[config.mk]
export PLATFORM = asap7
export DESIGN_NAME = osc_noise
export DESIGN_NICKNAME = d
export VERILOG_FILES = /design/src/rtl/osc_noise.sv
export SDC_FILE = /design/constraint.sdc
export NUM_CORES = 1
export LEC_CHECK = 0
export BUFFER_PORTS_ARGS = -buffer_cell BUFx2_ASAP7_75t_R
export CAP_MARGIN = 20
export CORE_ASPECT_RATIO = 0.75
export CORE_UTILIZATION = 41
export CORNER = TC
export DETAILED_ROUTE_END_ITERATION = 16
export GPL_ROUTABILITY_DRIVEN = 0
export PLACE_DENSITY_LB_ADDON = 0.25
export REMOVE_ABC_BUFFERS = 1
export SKIP_LAST_GASP = 1
export SLEW_MARGIN = 5
export SYNTH_ARGS = -nofsm -noshare
export SYNTH_HDL_FRONTEND = slang
export SYNTH_SLANG_ARGS = --single-unit
[constraint.sdc]
# times in ps, capacitances in fF
create_clock -name clk -period 420 [get_ports clk]
set_input_delay 63 -clock clk [delete_from_list [all_inputs] [get_ports clk]]
set_output_delay 63 -clock clk [all_outputs]
set_load 10 [all_outputs]
[src/rtl/osc_noise.sv]
// osc_noise: 32-bit Galois LFSR noise source with a sample-and-hold rate
// reducer ("crush"); the noise sample only refreshes every L enabled clocks.
module osc_noise #(
    parameter logic [31:0] SEED = 32'h0000_0001
) (
    input  logic        clk,
    input  logic        rst,
    input  logic        en,
    output logic [16:0] sample,
    input  logic [16:0] crush
);

    localparam logic [31:0] TAPS     = 32'h8020_0003;
    // An all-zero seed would lock the LFSR, so it falls back to 1.
    localparam logic [31:0] SEED_EFF = (SEED == 32'h0000_0000) ? 32'h0000_0001 : SEED;

    function automatic logic [31:0] lfsr_step(input logic [31:0] cur);
        logic [31:0] nxt;
        nxt = cur >> 5'd1;
        if (cur[0]) begin
            nxt = nxt ^ TAPS;
        end else begin
            nxt = nxt;
        end
        return nxt;
    endfunction

    logic [31:0] lfsr_r;
    logic [16:0] cnt_r;
    logic [16:0] hold_len_s;
    logic        hold_done_s;
    logic [31:0] lfsr_next_s;

    // Hold-length decode, end-of-hold detect and next LFSR value (with lockup guard).
    always_comb begin
        hold_len_s  = 17'd1;
        hold_done_s = 1'b0;
        lfsr_next_s = SEED_EFF;
        if (crush == 17'd0) begin
            hold_len_s = 17'd1;
        end else begin
            hold_len_s = crush;
        end
        // >= rather than == so that shrinking crush mid-hold releases on the next enabled edge.
        hold_done_s = (cnt_r >= (hold_len_s - 17'd1));
        if (lfsr_r == 32'h0000_0000) begin
            lfsr_next_s = SEED_EFF;
        end else begin
            lfsr_next_s = lfsr_step(lfsr_r);
        end
    end

    // State and registered sample; reset wins over enable, disabled edges hold everything.
    always_ff @(posedge clk) begin
        if (rst) begin
            lfsr_r <= SEED_EFF;
            cnt_r  <= 17'd0;
            sample <= 17'd0;
        end else if (en) begin
            if (hold_done_s) begin
                cnt_r  <= 17'd0;
                lfsr_r <= lfsr_next_s;
                sample <= lfsr_next_s[16:0];
            end else begin
                cnt_r  <= cnt_r + 17'd1;
            end
        end else begin
            cnt_r  <= cnt_r;
            lfsr_r <= lfsr_r;
            sample <= sample;
        end
    end

endmodule

[asap7_excerpts/config.mk]
# Excerpt of asap7/config.mk
# A value set with ?= is a default, which the design's own settings replace.
export DONT_USE_CELLS          = *x1p*_ASAP7* *xp*_ASAP7*
export DONT_USE_CELLS          += SDF* ICG*
export MIN_ROUTING_LAYER       ?= M2
export MIN_CLK_ROUTING_LAYER   ?= M4
export MAX_ROUTING_LAYER       ?= M7
[asap7_excerpts/tech.lef]
# Excerpt of asap7/lef/asap7_tech_1x_201209.lef
LAYER M1
  TYPE ROUTING ;
  DIRECTION VERTICAL ;
  PITCH 0.036 ;
  WIDTH 0.018 ;
END M1
LAYER M2
  TYPE ROUTING ;
  DIRECTION HORIZONTAL ;
  WIDTH 0.018 ;
  PITCH 0.045 0.036 ;
END M2
LAYER M3
  TYPE ROUTING ;
  DIRECTION VERTICAL ;
  PITCH 0.036 ;
  WIDTH 0.018 ;
END M3
LAYER M4
  TYPE ROUTING ;
  DIRECTION HORIZONTAL ;
  PITCH 0.048 ;
  WIDTH 0.024 ;
END M4
LAYER M5
  TYPE ROUTING ;
  DIRECTION VERTICAL ;
  PITCH 0.048 ;
  WIDTH 0.024 ;
END M5
LAYER M6
  TYPE ROUTING ;
  DIRECTION HORIZONTAL ;
  PITCH 0.064 ;
  WIDTH 0.032 ;
END M6
LAYER M7
  TYPE ROUTING ;
  DIRECTION VERTICAL ;
  PITCH 0.064 ;
  WIDTH 0.032 ;
  TYPE ROUTING ;
  DIRECTION VERTICAL ;
END M7
# Excerpt of asap7/lef/asap7sc7p5t_28_R_1x_220121a.lef
SITE asap7sc7p5t
  CLASS CORE ;
  SIZE 0.054 BY 0.270 ;
END asap7sc7p5t
[asap7_excerpts/setRC.tcl]
# Excerpt of asap7/setRC.tcl
# Resistance in kohm and capacitance in fF, per um of wire. Final timing uses extracted values instead.
set_layer_rc -layer M2 -resistance 4.62311E-02 -capacitance 1.84542E-01
set_layer_rc -layer M3 -resistance 3.63251E-02 -capacitance 1.53955E-01
set_layer_rc -layer M4 -resistance 2.03083E-02 -capacitance 1.89434E-01
set_layer_rc -layer M5 -resistance 1.93005E-02 -capacitance 1.71593E-01
set_layer_rc -layer M6 -resistance 1.18619E-02 -capacitance 1.76146E-01
set_layer_rc -layer M7 -resistance 1.25311E-02 -capacitance 1.47030E-01
set_wire_rc -signal -resistance 3.23151E-02 -capacitance 1.73323E-01
set_wire_rc -clock -resistance 5.13971E-02 -capacitance 1.44549E-01
[asap7_excerpts/cells.lib]
/* Excerpt of the cell library that the flow read, with its values unchanged. It holds, for a
   selection of cell families, the type with the most instances after synthesis of the first run.
   Some cells of the worst setup path after synthesis of the first run are included. Some of that
   path's arcs have their delay table, in full. Units and nominal conditions, the same in each file,
   are given once. Everything else is left out. */
/* asap7/lib/NLDM/asap7sc7p5t_AO_RVT_TT_nldm_211120.lib.gz */
library (asap7sc7p5t_AO_RVT_TT_nldm_211120) {
  delay_model : table_lookup;
  capacitive_load_unit (1,ff);
  leakage_power_unit : "1pW";
  time_unit : "1ps";
  voltage_unit : "1V";
  nom_temperature : 25;
  nom_voltage : 0.7;
  operating_conditions (PVT_0P7V_25C) {
    process : 1;
    temperature : 25;
    voltage : 0.7;
  }
  cell (AO21x1_ASAP7_75t_R) {
    area : 0.08748;
    leakage_power () {
      value : 121.333;
    }
    pin (Y) {
      direction : output;
      function : "(A1 * A2) + (B)";
      max_capacitance : 46.08;
    }
    pin (A1) {
      direction : input;
      capacitance : 0.556025;
    }
    pin (A2) {
      direction : input;
      capacitance : 0.57002;
    }
    pin (B) {
      direction : input;
      capacitance : 0.570737;
    }
  }
}
/* asap7/lib/NLDM/asap7sc7p5t_INVBUF_RVT_TT_nldm_220122.lib.gz */
library (asap7sc7p5t_INVBUF_RVT_TT_nldm_211120) {
  cell (INVx1_ASAP7_75t_R) {
    area : 0.04374;
    leakage_power () {
      value : 51.1588;
    }
    pin (Y) {
      direction : output;
      function : "!A";
      max_capacitance : 46.08;
    }
    pin (A) {
      direction : input;
      capacitance : 0.619928;
    }
  }
}
/* asap7/lib/NLDM/asap7sc7p5t_OA_RVT_TT_nldm_211120.lib.gz */
library (asap7sc7p5t_OA_RVT_TT_nldm_211120) {
  lu_table_template (delay_template_7x7_x1) {
    variable_1 : input_net_transition;
    variable_2 : total_output_net_capacitance;
  }
  cell (OA21x2_ASAP7_75t_R) {
    area : 0.10206;
    pin (Y) {
      direction : output;
      function : "(A1 * B) + (A2 * B)";
      max_capacitance : 92.16;
      timing () {
        related_pin : "A2";
        timing_sense : positive_unate;
        timing_type : combinational;
        cell_fall (delay_template_7x7_x1) {
          index_1 ("5, 10, 20, 40, 80, 160, 320");
          index_2 ("1.44, 2.88, 5.76, 11.52, 23.04, 46.08, 92.16");
          values ( \
            "23.7496, 27.2029, 32.9431, 43.0255, 62.0723, 99.6304, 174.522", \
            "25.1128, 28.5773, 34.3032, 44.415, 63.4473, 101.005, 175.893", \
            "28.2634, 31.7266, 37.4671, 47.5623, 66.6215, 104.268, 179.098", \
            "34.282, 37.7652, 43.53, 53.5663, 72.6427, 110.264, 185.039", \
            "42.9291, 46.6267, 52.5942, 62.9456, 82.053, 119.585, 194.456", \
            "55.0393, 59.0121, 65.3016, 75.7632, 95.0174, 132.842, 207.39", \
            "71.4792, 75.9554, 82.7653, 93.5677, 112.82, 150.28, 225.441" \
          );
        }
      }
    }
    pin (A1) {
      direction : input;
      capacitance : 0.554684;
    }
    pin (A2) {
      direction : input;
      capacitance : 0.584891;
    }
    pin (B) {
      direction : input;
      capacitance : 0.572654;
    }
  }
}
/* asap7/lib/NLDM/asap7sc7p5t_SEQ_RVT_TT_nldm_220123.lib */
library (asap7sc7p5t_SEQ_RVT_TT_nldm_220123) {
  cell (DFFHQNx1_ASAP7_75t_R) {
    area : 0.2916;
    leakage_power () {
      value : 229.737;
    }
    pin (QN) {
      direction : output;
      function : "IQN";
      max_capacitance : 46.08;
    }
    pin (CLK) {
      direction : input;
      capacitance : 0.474736;
    }
    pin (D) {
      direction : input;
      capacitance : 0.558822;
    }
    ff (IQN,IQNN) {
      clocked_on : "CLK";
      next_state : "!D";
    }
  }
}
/* asap7/lib/NLDM/asap7sc7p5t_SIMPLE_RVT_TT_nldm_211120.lib.gz */
library (asap7sc7p5t_SIMPLE_RVT_TT_nldm_211120) {
  lu_table_template (delay_template_7x7_x1) {
    variable_1 : input_net_transition;
    variable_2 : total_output_net_capacitance;
  }
  cell (NAND2x2_ASAP7_75t_R) {
    area : 0.1458;
    pin (Y) {
      direction : output;
      function : "(!A) + (!B)";
      max_capacitance : 92.16;
      timing () {
        related_pin : "A";
        timing_sense : negative_unate;
        timing_type : combinational;
        cell_rise (delay_template_7x7_x1) {
          index_1 ("5, 10, 20, 40, 80, 160, 320");
          index_2 ("1.44, 2.88, 5.76, 11.52, 23.04, 46.08, 92.16");
          values ( \
            "10.308, 13.3441, 19.0595, 30.568, 53.4593, 99.1586, 190.513", \
            "12.0015, 14.9962, 20.89, 32.3737, 55.2773, 100.898, 192.259", \
            "15.6461, 18.69, 24.5359, 36.0475, 58.9927, 104.532, 195.885", \
            "21.1904, 25.2834, 32.0861, 43.7188, 66.3631, 112.205, 203.298", \
            "28.903, 34.6813, 43.8463, 58.3173, 81.7271, 126.992, 217.873", \
            "40.2223, 47.9293, 60.3941, 80.5302, 110.895, 157.637, 248.58", \
            "56.9282, 67.1518, 84.3181, 111.403, 153.341, 214.891, 310.729" \
          );
        }
      }
    }
    pin (A) {
      direction : input;
      capacitance : 1.92205;
    }
    pin (B) {
      direction : input;
      capacitance : 2.03952;
    }
  }
  cell (OR5x1_ASAP7_75t_R) {
    area : 0.11664;
    pin (Y) {
      direction : output;
      function : "(A) + (B) + (C) + (D) + (E)";
      max_capacitance : 46.08;
      timing () {
        related_pin : "C";
        timing_sense : positive_unate;
        timing_type : combinational;
        cell_fall (delay_template_7x7_x1) {
          index_1 ("5, 10, 20, 40, 80, 160, 320");
          index_2 ("0.72, 1.44, 2.88, 5.76, 11.52, 23.04, 46.08");
          values ( \
            "43.0348, 47.5751, 54.8242, 66.6973, 87.219, 125.387, 200.241", \
            "44.1317, 48.6544, 55.9246, 67.7961, 88.3239, 126.508, 201.35", \
            "46.1618, 50.6988, 57.9767, 69.8347, 90.3825, 128.526, 203.373", \
            "50.0224, 54.5835, 61.8386, 73.7033, 94.2386, 132.428, 207.255", \
            "56.4011, 61.1034, 68.5777, 80.5696, 101.269, 139.418, 214.275", \
            "65.8652, 70.776, 78.4537, 90.8087, 111.851, 150.493, 225.353", \
            "80.3674, 85.7189, 93.9004, 106.673, 128.13, 166.921, 242.318" \
          );
        }
      }
    }
    pin (A) {
      direction : input;
      capacitance : 0.516661;
    }
    pin (B) {
      direction : input;
      capacitance : 0.469667;
    }
    pin (C) {
      direction : input;
      capacitance : 0.468006;
    }
    pin (D) {
      direction : input;
      capacitance : 0.468636;
    }
    pin (E) {
      direction : input;
      capacitance : 0.505944;
    }
  }
}
* Use of the excerpt's cells after synthesis of the first run *
cells by type
  cell type         number  area of all instances (um^2)
  DFFHQNx1          50      14.580
  INVx1             43      1.881
  AO21x1            35      3.062
  OA21x2            13      1.327
  OR5x1             6       0.700
  NAND2x2           1       0.146
  other types (32)  250     28.562
  all cells         398     50.257

* Slew, load and delay along the worst setup path after synthesis of the first run *
No wires, ideal clock.

launch
  kind = input to register
  input arrival = 63.0 ps

arcs
  cell type  pins   edges       input transition (ps)  fanout  output load (fF)  cell delay (ps)
  BUFx2      A->Y   fall->fall  0.0                    8       5.10              23.9
  OR5x1      C->Y   fall->fall  21.5                   3       2.34              55.5
  OR4x1      C->Y   fall->fall  27.8                   2       1.74              46.0
  BUFx6f     A->Y   fall->fall  21.3                   10      7.59              25.1
  AO21x1     A2->Y  fall->fall  13.5                   1       0.44              20.2
  AO32x1     B1->Y  fall->fall  8.2                    1       0.40              27.5
  OA211x2    C->Y   fall->fall  9.8                    1       0.58              36.2
  OA21x2     A2->Y  fall->fall  12.7                   1       0.55              23.8
  OR4x1      B->Y   fall->fall  8.4                    1       1.20              37.8
  BUFx6f     A->Y   fall->fall  17.5                   9       7.62              23.8
  NAND2x2    A->Y   fall->rise  13.4                   4       3.47              17.5
  BUFx6f     A->Y   rise->rise  22.9                   10      5.85              22.9
  AND4x2     B->Y   rise->rise  13.2                   1       0.56              33.2

at the end point
  arrival time = 456.2 ps
  required time = 399.5 ps
  path slack = -56.7 ps

==> flow_metrics.py, run 1 <==
metrics = {
    "setup_path": {
        "r2r_end": "cnt_r[16]",
        "worstReg2RegStart": "cnt_r[0]",
        "rr_worst_depth": 7,
        "cp_data_arrival_time_ps": 467,
        "critPathKind": "input port to register",
        "required_ps": 473,
        "ff2ff_setup_slack_ps": 44,
        "critPathCaptureType": "register",
        "worstPathMaxFanout": 14,
        "start_kind": "input port",
    },
    "sta": {
        "period_needed_ps": 415,
        "fin_skew_ps": 4.64,
        "max_freq_mhz": 2410,
        "setup_viol": 0,
        "rsz0062_at_grt": "no",
        "maxSlewViolCount": 0,
        "hold_viol_final": 0,
        "whs_ps": 34.2,
        "maxSlewHeadroom": 0.371,
        "tns_ps": 0,
        "timing.final.ws_setup_ps": 5.22,
        "fin_crit_sh": 0.988,
        "worst_pin_slew_ps": 201,
    },
    "placed_design": {
        "port-buffer-count": 36,
        "placed_area_sq_um": 56.0,
        "dp_slack_ps": -57.8,
        "place_hpwl_microns": 722,
        "dp.cells": 510,
    },
    "clocking": {
        "clockBufferDepth": 2,
        "clockRootBuffer": "BUFx4",
        "numCtsBuffers": 5,
        "cts.clk_slew.worst_paths_ps": 27,
        "cts_tree": "done",
        "ctsHtreeMaxLevel": 2,
        "ctsHoldBuffers": 0,
        "clock_latency_ps": 59,
        "cts_sinks": 50,
    },
    "run": {
        "cap_violations": 0,
    },
    "power": {
        "seqPwrFrac": 0.576,
        "p_sw_frac": 0.249,
        "p_int_w": 0.000185,
        "p_leak_nw": 56.4,
        "powerDensity_nw_per_um2": 4340,
        "clockPowerShare": 0.291,
        "peakVddDrop_mv": 1.63,
        "p_comb_frac": 0.133,
        "p_sw_w": 0.0000613,
    },
    "floorplan": {
        "std_cell_rows": 35,
        "die_h_microns": 11.6,
        "coreArea_sq_um": 120,
        "ioPinCount": 37,
        "die_w_microns": 14.8,
        "start_util": 0.417,
        "die_area_sq_um": 171,
    },
    "finish": {
        "drive_gt1_frac": 0.431,
        "design_area_sq_um": 56.7,
        "area_delta_synth_final_pct": 12.9,
        "n_antenna_cell": 0,
        "finalNonFillerCells": 518,
        "layout.nets": 467,
    },
    "drt": {
        "routed_wl_microns": 929,
        "viasPerCell": 7.06,
        "ant_nets": 0,
        "drc": 0,
        "drtPass1Iterations": 4,
        "wl_per_cell_microns": 1.79,
        "vias": 3657,
        "first_iter_violations": 105,
    },
    "hold_path": {
        "hold_path_class": "input port to register",
        "worstHoldEndpoint": "lfsr_r[29]",
        "holdPathStages": 2,
        "holdCritStartpoint": "rst",
    },
    "yosys": {
        "synthesis.area_sq_um": 50.3,
        "synth_top_area_frac": 0.290,
        "synth-main-ff-cell": "DFFHQNx1",
        "yosysUniqueCellTypes": 38,
        "syn_area_per_cell_sq_um": 0.126,
        "synthArstFlopShare": 0,
        "syn_inst": 398,
        "synth-seq-cells": 50,
        "yosysSeqAreaShare": 0.290,
        "synth_warnings": 1,
        "yosysMostFrequentCell": "DFFHQNx1",
        "synthTopCellsByArea": "DFFHQNx1 (29%), AO21x1 (6.1%), OA211x2 (6.0%)",
        "yosysTopAreaCell": "DFFHQNx1",
        "synth_top_cells_by_count": "DFFHQNx1 (50), INVx1 (43), AO21x1 (35), BUFx2 (34), OA211x2 (26)",
    },
    "global_routing": {
        "first_global_vias": 3369,
        "overflow": 0,
        "track_usage": 0.0679,
        "grt_pass1_wl_microns": 1530,
        "grt_max_degree": 33,
    },
    "outcome": {
        "status": "finished clean",
    },
}
-- flip-flops by register name (all words and copies together), names as in the netlist --
| register | flops |
|---|---|
| sample | 16 |
| lfsr_r | 17 |
| cnt_r | 17 |
-- repair_timing --
action                                 4_1_cts  5_1_grt
endpoints found under the hold margin        0        0
resized for setup                            0        1
setup buffers                                0        0
setup endpoints to repair                    0        7
-- logic make-up after synthesis --
family / after synthesis / share of synthesized area
AO/OA/AOI/OAI: 120 / 0.292
AND/OR/NAND/NOR: 117 / 0.234
buffers and inverters: 90 / 0.116
flip-flops: 50 / 0.290
XOR/XNOR: 21 / 0.0670
-- area by class of cell --
| type | instances | area (sq um) |
|---|---|---|
| fillers | 662 | 63.7 |
| repair buffers | 89 | 7.67 |
| flip-flops and latches | 50 | 14.6 |
| multi-input cells | 258 | 29.8 |
| clock buffers | 7 | 0.656 |
| well taps | 70 | 2.04 |
| inverters | 43 | 1.88 |
| clock inverters | 1 | 0.0729 |
-- worst max-delay path by stage --
stage                          from  cells after the start    endpoint  slack, ps
after floorplan            crush[4]                      9   cnt_r[11]       -189
after global placement     crush[4]                     12   cnt_r[12]        -53
after detailed placement  crush[13]                     12   cnt_r[12]        -58
after CTS                 crush[13]                     12  lfsr_r[16]          7
after global routing       crush[4]                     12  lfsr_r[19]          3
final                      crush[4]                     12  lfsr_r[17]          5
-- routing by layer --
| layer | share of wire | routed length, microns | up-vias | GRT usage |
|---|---|---|---|---|
| M7 | 0 | 0 | - | 0 |
| M6 | 0 | 0 | 0 | 0 |
| M5 | 0.030 | 28 | 0 | 0.0191 |
| M4 | 0.054 | 50 | 34 | 0.0141 |
| M3 | 0.46 | 426 | 124 | 0.123 |
| M2 | 0.46 | 423 | 1995 | 0.176 |
| M1 | - | - | 1504 | - |
-- worst max-delay path: stages --
cell,delay (ps)
BUFx2,19
OR5x1,58
OR4x1,55
BUFx3,33
NAND2x1,17
XNOR2x2,37
OA21x2,17
AND4x1,17
OR4x2,51
BUFx3,35
AO21x1,26
OA211x2,35
-- layout by cell type, fill, tap and decap left out, types with 2 or more instances in the layout --
| master | n |
|---|---|
| OR3x1 | 18 |
| OA22x2 | 2 |
| BUFx4 | 5 |
| AOI221x1 | 2 |
| OA211x2 | 26 |
| AND2x2 | 4 |
| NAND3x1 | 5 |
| BUFx2 | 38 |
| NAND2x1 | 8 |
| XNOR2x2 | 13 |
| AOI211x1 | 13 |
| OAI21x1 | 12 |
| OA31x2 | 4 |
| NOR2x1 | 14 |
| AND3x1 | 17 |
| BUFx3 | 46 |
| INVx1 | 43 |
| AND4x2 | 9 |
| AND5x1 | 4 |
| AND4x1 | 7 |
| AO31x2 | 2 |
| OR5x1 | 6 |
| OR2x2 | 12 |
| NOR3x1 | 5 |
| OA21x2 | 13 |
| AO21x1 | 35 |
| BUFx6f | 7 |
| AO22x1 | 2 |
| OR4x1 | 6 |
| AO221x1 | 2 |
| XOR2x2 | 8 |
| DFFHQNx1 | 50 |
| AOI21x1 | 3 |
-- power by group through the flow --
stage / clock [W] / combinational (W) / sequential [W]
after floorplan: 0 / 0.0000174 / 0.000148
after global placement: 0 / 0.0000324 / 0.000148
after detailed placement: 0 / 0.0000327 / 0.000148
after CTS: 0.0000725 / 0.0000328 / 0.000142
after global routing: 0.0000768 / 0.0000342 / 0.000142
final: 0.0000716 / 0.0000328 / 0.000142
-- through the flow --
step,utilization,total power [W]
after floorplan,-,0.000165
after global placement,0.465,0.000180
after detailed placement,0.465,0.000181
after CTS,0.471,0.000247
after global routing,0.471,0.000253
final,0.471,0.000246
Power figures use the tool's default switching activity.
==> inputs of run 2 (changes only) <==
==> constraint.sdc (replaced) <==
# times in ps, capacitances in fF
create_clock -name clk -period 420 [get_ports clk]
set_input_delay 0 -clock clk [delete_from_list [all_inputs] [get_ports clk]]
set_output_delay 0 -clock clk [all_outputs]
set_load 10 [all_outputs]
==> run 2 against run 1 <==
Setup slack gained 35 ps. Critical path depth fell by 3. Clock power up 40%. Clock skew fell by 0.28 ps. Cell area shrank 0.82%. First-iteration DRC count up 25%. Worst hold slack lost 30 ps. Clock-buffer cell count unchanged. Critical endpoint is now lfsr_r[19].
==> flow_metrics.py, run 2 (synthesized netlist as in run 1, its figures left out) <==
metrics = {
    "finish": {
        "n_antenna_cell": 0,
        "final_cell_mix": "DFFHQNx1 (50), INVx1 (43), BUFx2 (40), AO21x1 (35), BUFx3 (34)",
        "drive_gt1_frac": 0.417,
        "area_delta_synth_final_pct": 12.0,
        "final_common_cell": "DFFHQNx1",
        "layout.nets": 458,
        "n_fill_cell": 629,
        "top_regs": "cnt_r x17, lfsr_r x17, sample x16",
    },
    "floorplan": {
        "coreArea_sq_um": 120,
        "die_w_microns": 14.8,
        "ioPinCount": 37,
        "std_cell_rows": 35,
        "start_util": 0.417,
        "die_area_sq_um": 171,
        "die_h_microns": 11.6,
    },
    "sta": {
        "setup_viol": 0,
        "period_needed_ps": 380,
        "hold_viol_final": 0,
        "fin_skew_ps": 4.36,
        "fin_crit_sh": 0.904,
        "maxSlewHeadroom": 0.401,
        "rsz0062_at_grt": "no",
        "worst_pin_slew_ps": 192,
        "tns_ps": 0,
        "maxSlewViolCount": 0,
        "max_freq_mhz": 2630,
    },
    "power": {
        "powerDensity_nw_per_um2": 4880,
        "p_leak_nw": 54.9,
        "finalPower_w": 0.000275,
        "peakVddDrop_mv": 1.70,
    },
    "setup_path": {
        "critPathKind": "register to register",
        "required_ps": 475,
        "crit_start": "cnt_r[3]",
        "start_kind": "register",
        "critPathCaptureType": "register",
        "worstPathMaxFanout": 34,
        "worstReg2RegStart": "cnt_r[3]",
        "cp_data_arrival_time_ps": 435,
    },
    "global_routing": {
        "grt_max_degree": 35,
        "overflow": 0,
        "first_global_vias": 3507,
        "grt_pass1_wl_microns": 1590,
        "track_usage": 0.0693,
    },
    "clocking": {
        "clockRootBuffer": "BUFx4",
        "ctsHtreeMaxLevel": 2,
        "cts_sinks": 50,
        "numCtsBuffers": 5,
        "cts.clk_slew.worst_paths_ps": 31,
        "cts_resized": 0,
        "cts_tree": "done",
        "clock_latency_ps": 60,
        "clockBufferDepth": 2,
    },
    "outcome": {
        "status": "finished clean",
    },
    "drt": {
        "drtPass1Iterations": 4,
        "wl_per_cell_microns": 1.84,
        "routed_wl_microns": 939,
        "drc": 0,
        "viasPerCell": 7.21,
        "vias": 3670,
        "first_iter_violations": 131,
        "ant_nets": 0,
    },
    "placed_design": {
        "port-buffer-count": 36,
        "place_hpwl_microns": 725,
    },
    "run": {
        "cap_violations": 0,
    },
    "hold_path": {
        "holdCritStartpoint": "rst",
        "hold_path_class": "input port to register",
    },
}
[run 2: final timing paths]
check        cells after the start         end  slack, ps
max reg2reg                      9  lfsr_r[19]         40
max                              9  lfsr_r[19]         40
min                              4  lfsr_r[30]          4
min reg2reg                      1  lfsr_r[28]         61
[run 2: final cells by class]
type                            count  area, sq um  share of cell area
Clock buffer                        7         1.06              0.0189
Multi-Input combinational cell    258         29.8               0.530
Tap cell                           70         2.04              0.0363
Inverter                           43         1.88              0.0334
Clock inverter                      1        0.117             0.00207
Timing Repair Buffer               80         6.77               0.120
Sequential cell                    50         14.6               0.259
[run 2: report_power, final]
part | internal [W] | switching [W]
clock | 0.0000514 | 0.0000490
sequential | 0.000141 | 0.000000387
combinational | 0.0000165 | 0.0000169
total | 0.000208 | 0.0000663
[run 2: what timing repair did]
action | CTS | global route
hold buffers | 4 | 0
hold endpoints to repair | 12 | 0
setup endpoints to repair | 0 | 0
setup buffers | 0 | 0
[run 2: worst max-delay path, stage by stage (launching register included)]
cell      delay (ps)
DFFHQNx1          87
AO22x1            37
AOI211x1          10
OA211x2           44
AO211x2           25
AND4x1            16
OR4x1             47
BUFx6f            38
AO21x1            29
OA211x2           35
[run 2: per-stage QoR]
stage / instances / hold slack (ps) / utilization / instance area [sq um] / setup WS, ps
2_1_floorplan: 351 / -4.31 / - / 46.3 / -126
3_3_place_gp: 497 / 37.6 / 0.455 / 54.8 / 10.9
3_5_place_dp: 497 / 38.2 / 0.455 / 54.8 / 8.88
4_1_cts: 509 / 3.96 / 0.467 / 56.3 / 43.9
5_1_grt: 509 / 3.87 / 0.467 / 56.3 / 29.1
6_report: 509 / 4.06 / 0.467 / 56.3 / 40.2
[run 2: routing by layer]
layer | vias to the layer above | GRT usage | wire (microns)
M2 | 2031 | 0.175 | 418
M6 | 0 | 0 | 0
M1 | 1486 | - | -
M5 | 0 | 0.0167 | 26
M7 | - | 0 | 0
M4 | 34 | 0.0156 | 53
M3 | 119 | 0.131 | 441
==> inputs of run 3 (changes only) <==
--- a/config.mk
+++ b/config.mk
@@ -8,8 +8,9 @@
 export BUFFER_PORTS_ARGS = -buffer_cell BUFx2_ASAP7_75t_R
 export CAP_MARGIN = 20
 export CORE_ASPECT_RATIO = 0.75
-export CORE_UTILIZATION = 41
+export CORE_UTILIZATION = 40
 export CORNER = TC
+export CTS_CLUSTER_SIZE = 28
 export DETAILED_ROUTE_END_ITERATION = 16
 export GPL_ROUTABILITY_DRIVEN = 0
 export PLACE_DENSITY_LB_ADDON = 0.25
==> run 3 against run 2 <==
Sequential cell count did not move. Cell area down 0.47%. Clock-buffer cell count stayed put. Critical path depth down 1. Utilization fell by 0.80 points. Die area is 2.1% higher. Critical endpoint is now cnt_r[14].
==> flow_metrics.py, run 3 (synthesized netlist as in run 1, its figures left out) <==
metrics = {
    "finish": {
        "top_regs": "cnt_r x17, lfsr_r x17, sample x16",
        "layout.nets": 455,
        "final_cell_mix": "DFFHQNx1 (50), INVx1 (43), BUFx2 (40), AO21x1 (35), BUFx3 (31)",
        "drive_gt1_frac": 0.413,
        "final_common_cell": "DFFHQNx1",
        "area_delta_synth_final_pct": 11.5,
        "n_fill_cell": 643,
        "design_area_sq_um": 56.0,
        "n_antenna_cell": 0,
    },
    "setup_path": {
        "cp_data_arrival_time_ps": 433,
        "worstReg2RegStart": "cnt_r[1]",
        "crit_start": "cnt_r[1]",
        "required_ps": 466,
        "critPathCaptureType": "register",
        "worstPathMaxFanout": 5,
        "critPathKind": "register to register",
        "rr_worst_depth": 8,
        "start_kind": "register",
    },
    "power": {
        "powerDensity_nw_per_um2": 4880,
        "peakVddDrop_mv": 1.80,
        "p_leak_nw": 54.5,
    },
    "clocking": {
        "clock_latency_ps": 60,
        "cts_tree": "done",
        "cts_sinks": 50,
        "postCtsSetupBuffers": 0,
        "cts_resized": 0,
        "numCtsBuffers": 5,
        "clockBufferDepth": 2,
        "ctsHtreeMaxLevel": 2,
        "clockRootBuffer": "BUFx4",
        "cts.clk_slew.worst_paths_ps": 30,
    },
    "outcome": {
        "status": "finished clean",
    },
    "sta": {
        "setup_viol": 0,
        "rsz0062_at_grt": "no",
        "maxSlewHeadroom": 0.395,
        "fin_crit_sh": 0.921,
        "hold_viol_final": 0,
        "worst_pin_slew_ps": 194,
        "maxSlewViolCount": 0,
        "tns_ps": 0,
        "max_freq_mhz": 2590,
        "period_needed_ps": 387,
        "fin_skew_ps": 4.49,
        "timing.final.ws_setup_ps": 33.4,
    },
    "placed_design": {
        "port-buffer-count": 36,
        "place_hpwl_microns": 743,
        "placed_area_sq_um": 54.5,
        "dp_slack_ps": -0.539,
    },
    "hold_path": {
        "holdCritStartpoint": "rst",
        "holdPathStages": 4,
        "hold_path_class": "input port to register",
    },
    "run": {
        "cap_violations": 0,
    },
    "global_routing": {
        "grt_max_degree": 33,
        "first_global_vias": 3408,
        "track_usage": 0.0685,
        "grt_pass1_wl_microns": 1590,
        "overflow": 0,
    },
    "drt": {
        "drtPass1Iterations": 4,
        "drc": 0,
        "vias": 3653,
        "viasPerCell": 7.22,
        "first_iter_violations": 109,
        "wl_per_cell_microns": 1.90,
        "ant_nets": 0,
        "routed_wl_microns": 960,
    },
    "floorplan": {
        "die_w_microns": 14.9,
        "coreArea_sq_um": 122,
        "start_util": 0.412,
        "die_area_sq_um": 175,
        "std_cell_rows": 35,
        "ioPinCount": 37,
        "die_h_microns": 11.7,
    },
}
-- run 3: cell types whose count changed in the layout (fill, tap and decap cells not counted), sizes merged --
cell | previous run | this run
BUF | 87 | 84
-- run 3: timing repair --
item / 4_1_cts / 5_1_grt
hold buffers: 4 / 0
endpoints found under the setup margin: 0 / 0
endpoints found under the hold margin: 12 / 0
-- run 3: area by class of cell --
class	count	area, sq um	share of cell area
multi-input combinational	258	29.8	0.533
clock buffer	7	1.06	0.0190
inverter	43	1.88	0.0336
timing repair buffer	77	6.50	0.116
clock inverter	1	0.117	0.00208
tap	70	2.04	0.0364
sequential	50	14.6	0.260
-- run 3: critical path, stage by stage, from the launching register on --
cell and delay, ps:
DFFHQNx1 71, OR3x1 47, OR5x1 56, OR3x1 39, OR3x1 43, OR3x1 36
OR2x2 29, OAI21x1 13, AND4x2 36
-- run 3: metal layers --
metal | part of all wire | track usage | wire length [microns]
M5 | 0.026 | 0.0156 | 25
M2 | 0.45 | 0.174 | 432
M7 | 0 | 0 | 0
M4 | 0.080 | 0.0201 | 77
M6 | 0 | 0 | 0
M3 | 0.44 | 0.124 | 424
-- run 3: path summary, 6_finish.rpt --
check | to | slack, ps
worst min-delay path | lfsr_r[23] | 3
worst min register to register | lfsr_r[29] | 61
worst max register to register | cnt_r[14] | 33
worst max-delay path | cnt_r[14] | 33
-- run 3: report_power, final --
group	switching (W)	total (W)	leakage (nW)	internal, W
registers	0.000000587	0.000141	10.9	0.000141
logic	0.0000165	0.0000325	42.0	0.0000160
clock network	0.0000483	0.0000997	1.60	0.0000514
total	0.0000654	0.000273	54.5	0.000208
-- run 3: metrics by stage --
step | total power [W] | utilization | hold WS, ps | instances
floorplan | 0.000165 | - | -4.31 | 351
global placement | 0.000179 | 0.447 | 36.4 | 494
detailed placement | 0.000179 | 0.447 | 37.1 | 494
CTS | 0.000275 | 0.459 | 1.97 | 506
global route | 0.000281 | 0.459 | 1.85 | 506
finish | 0.000273 | 0.459 | 2.54 | 506
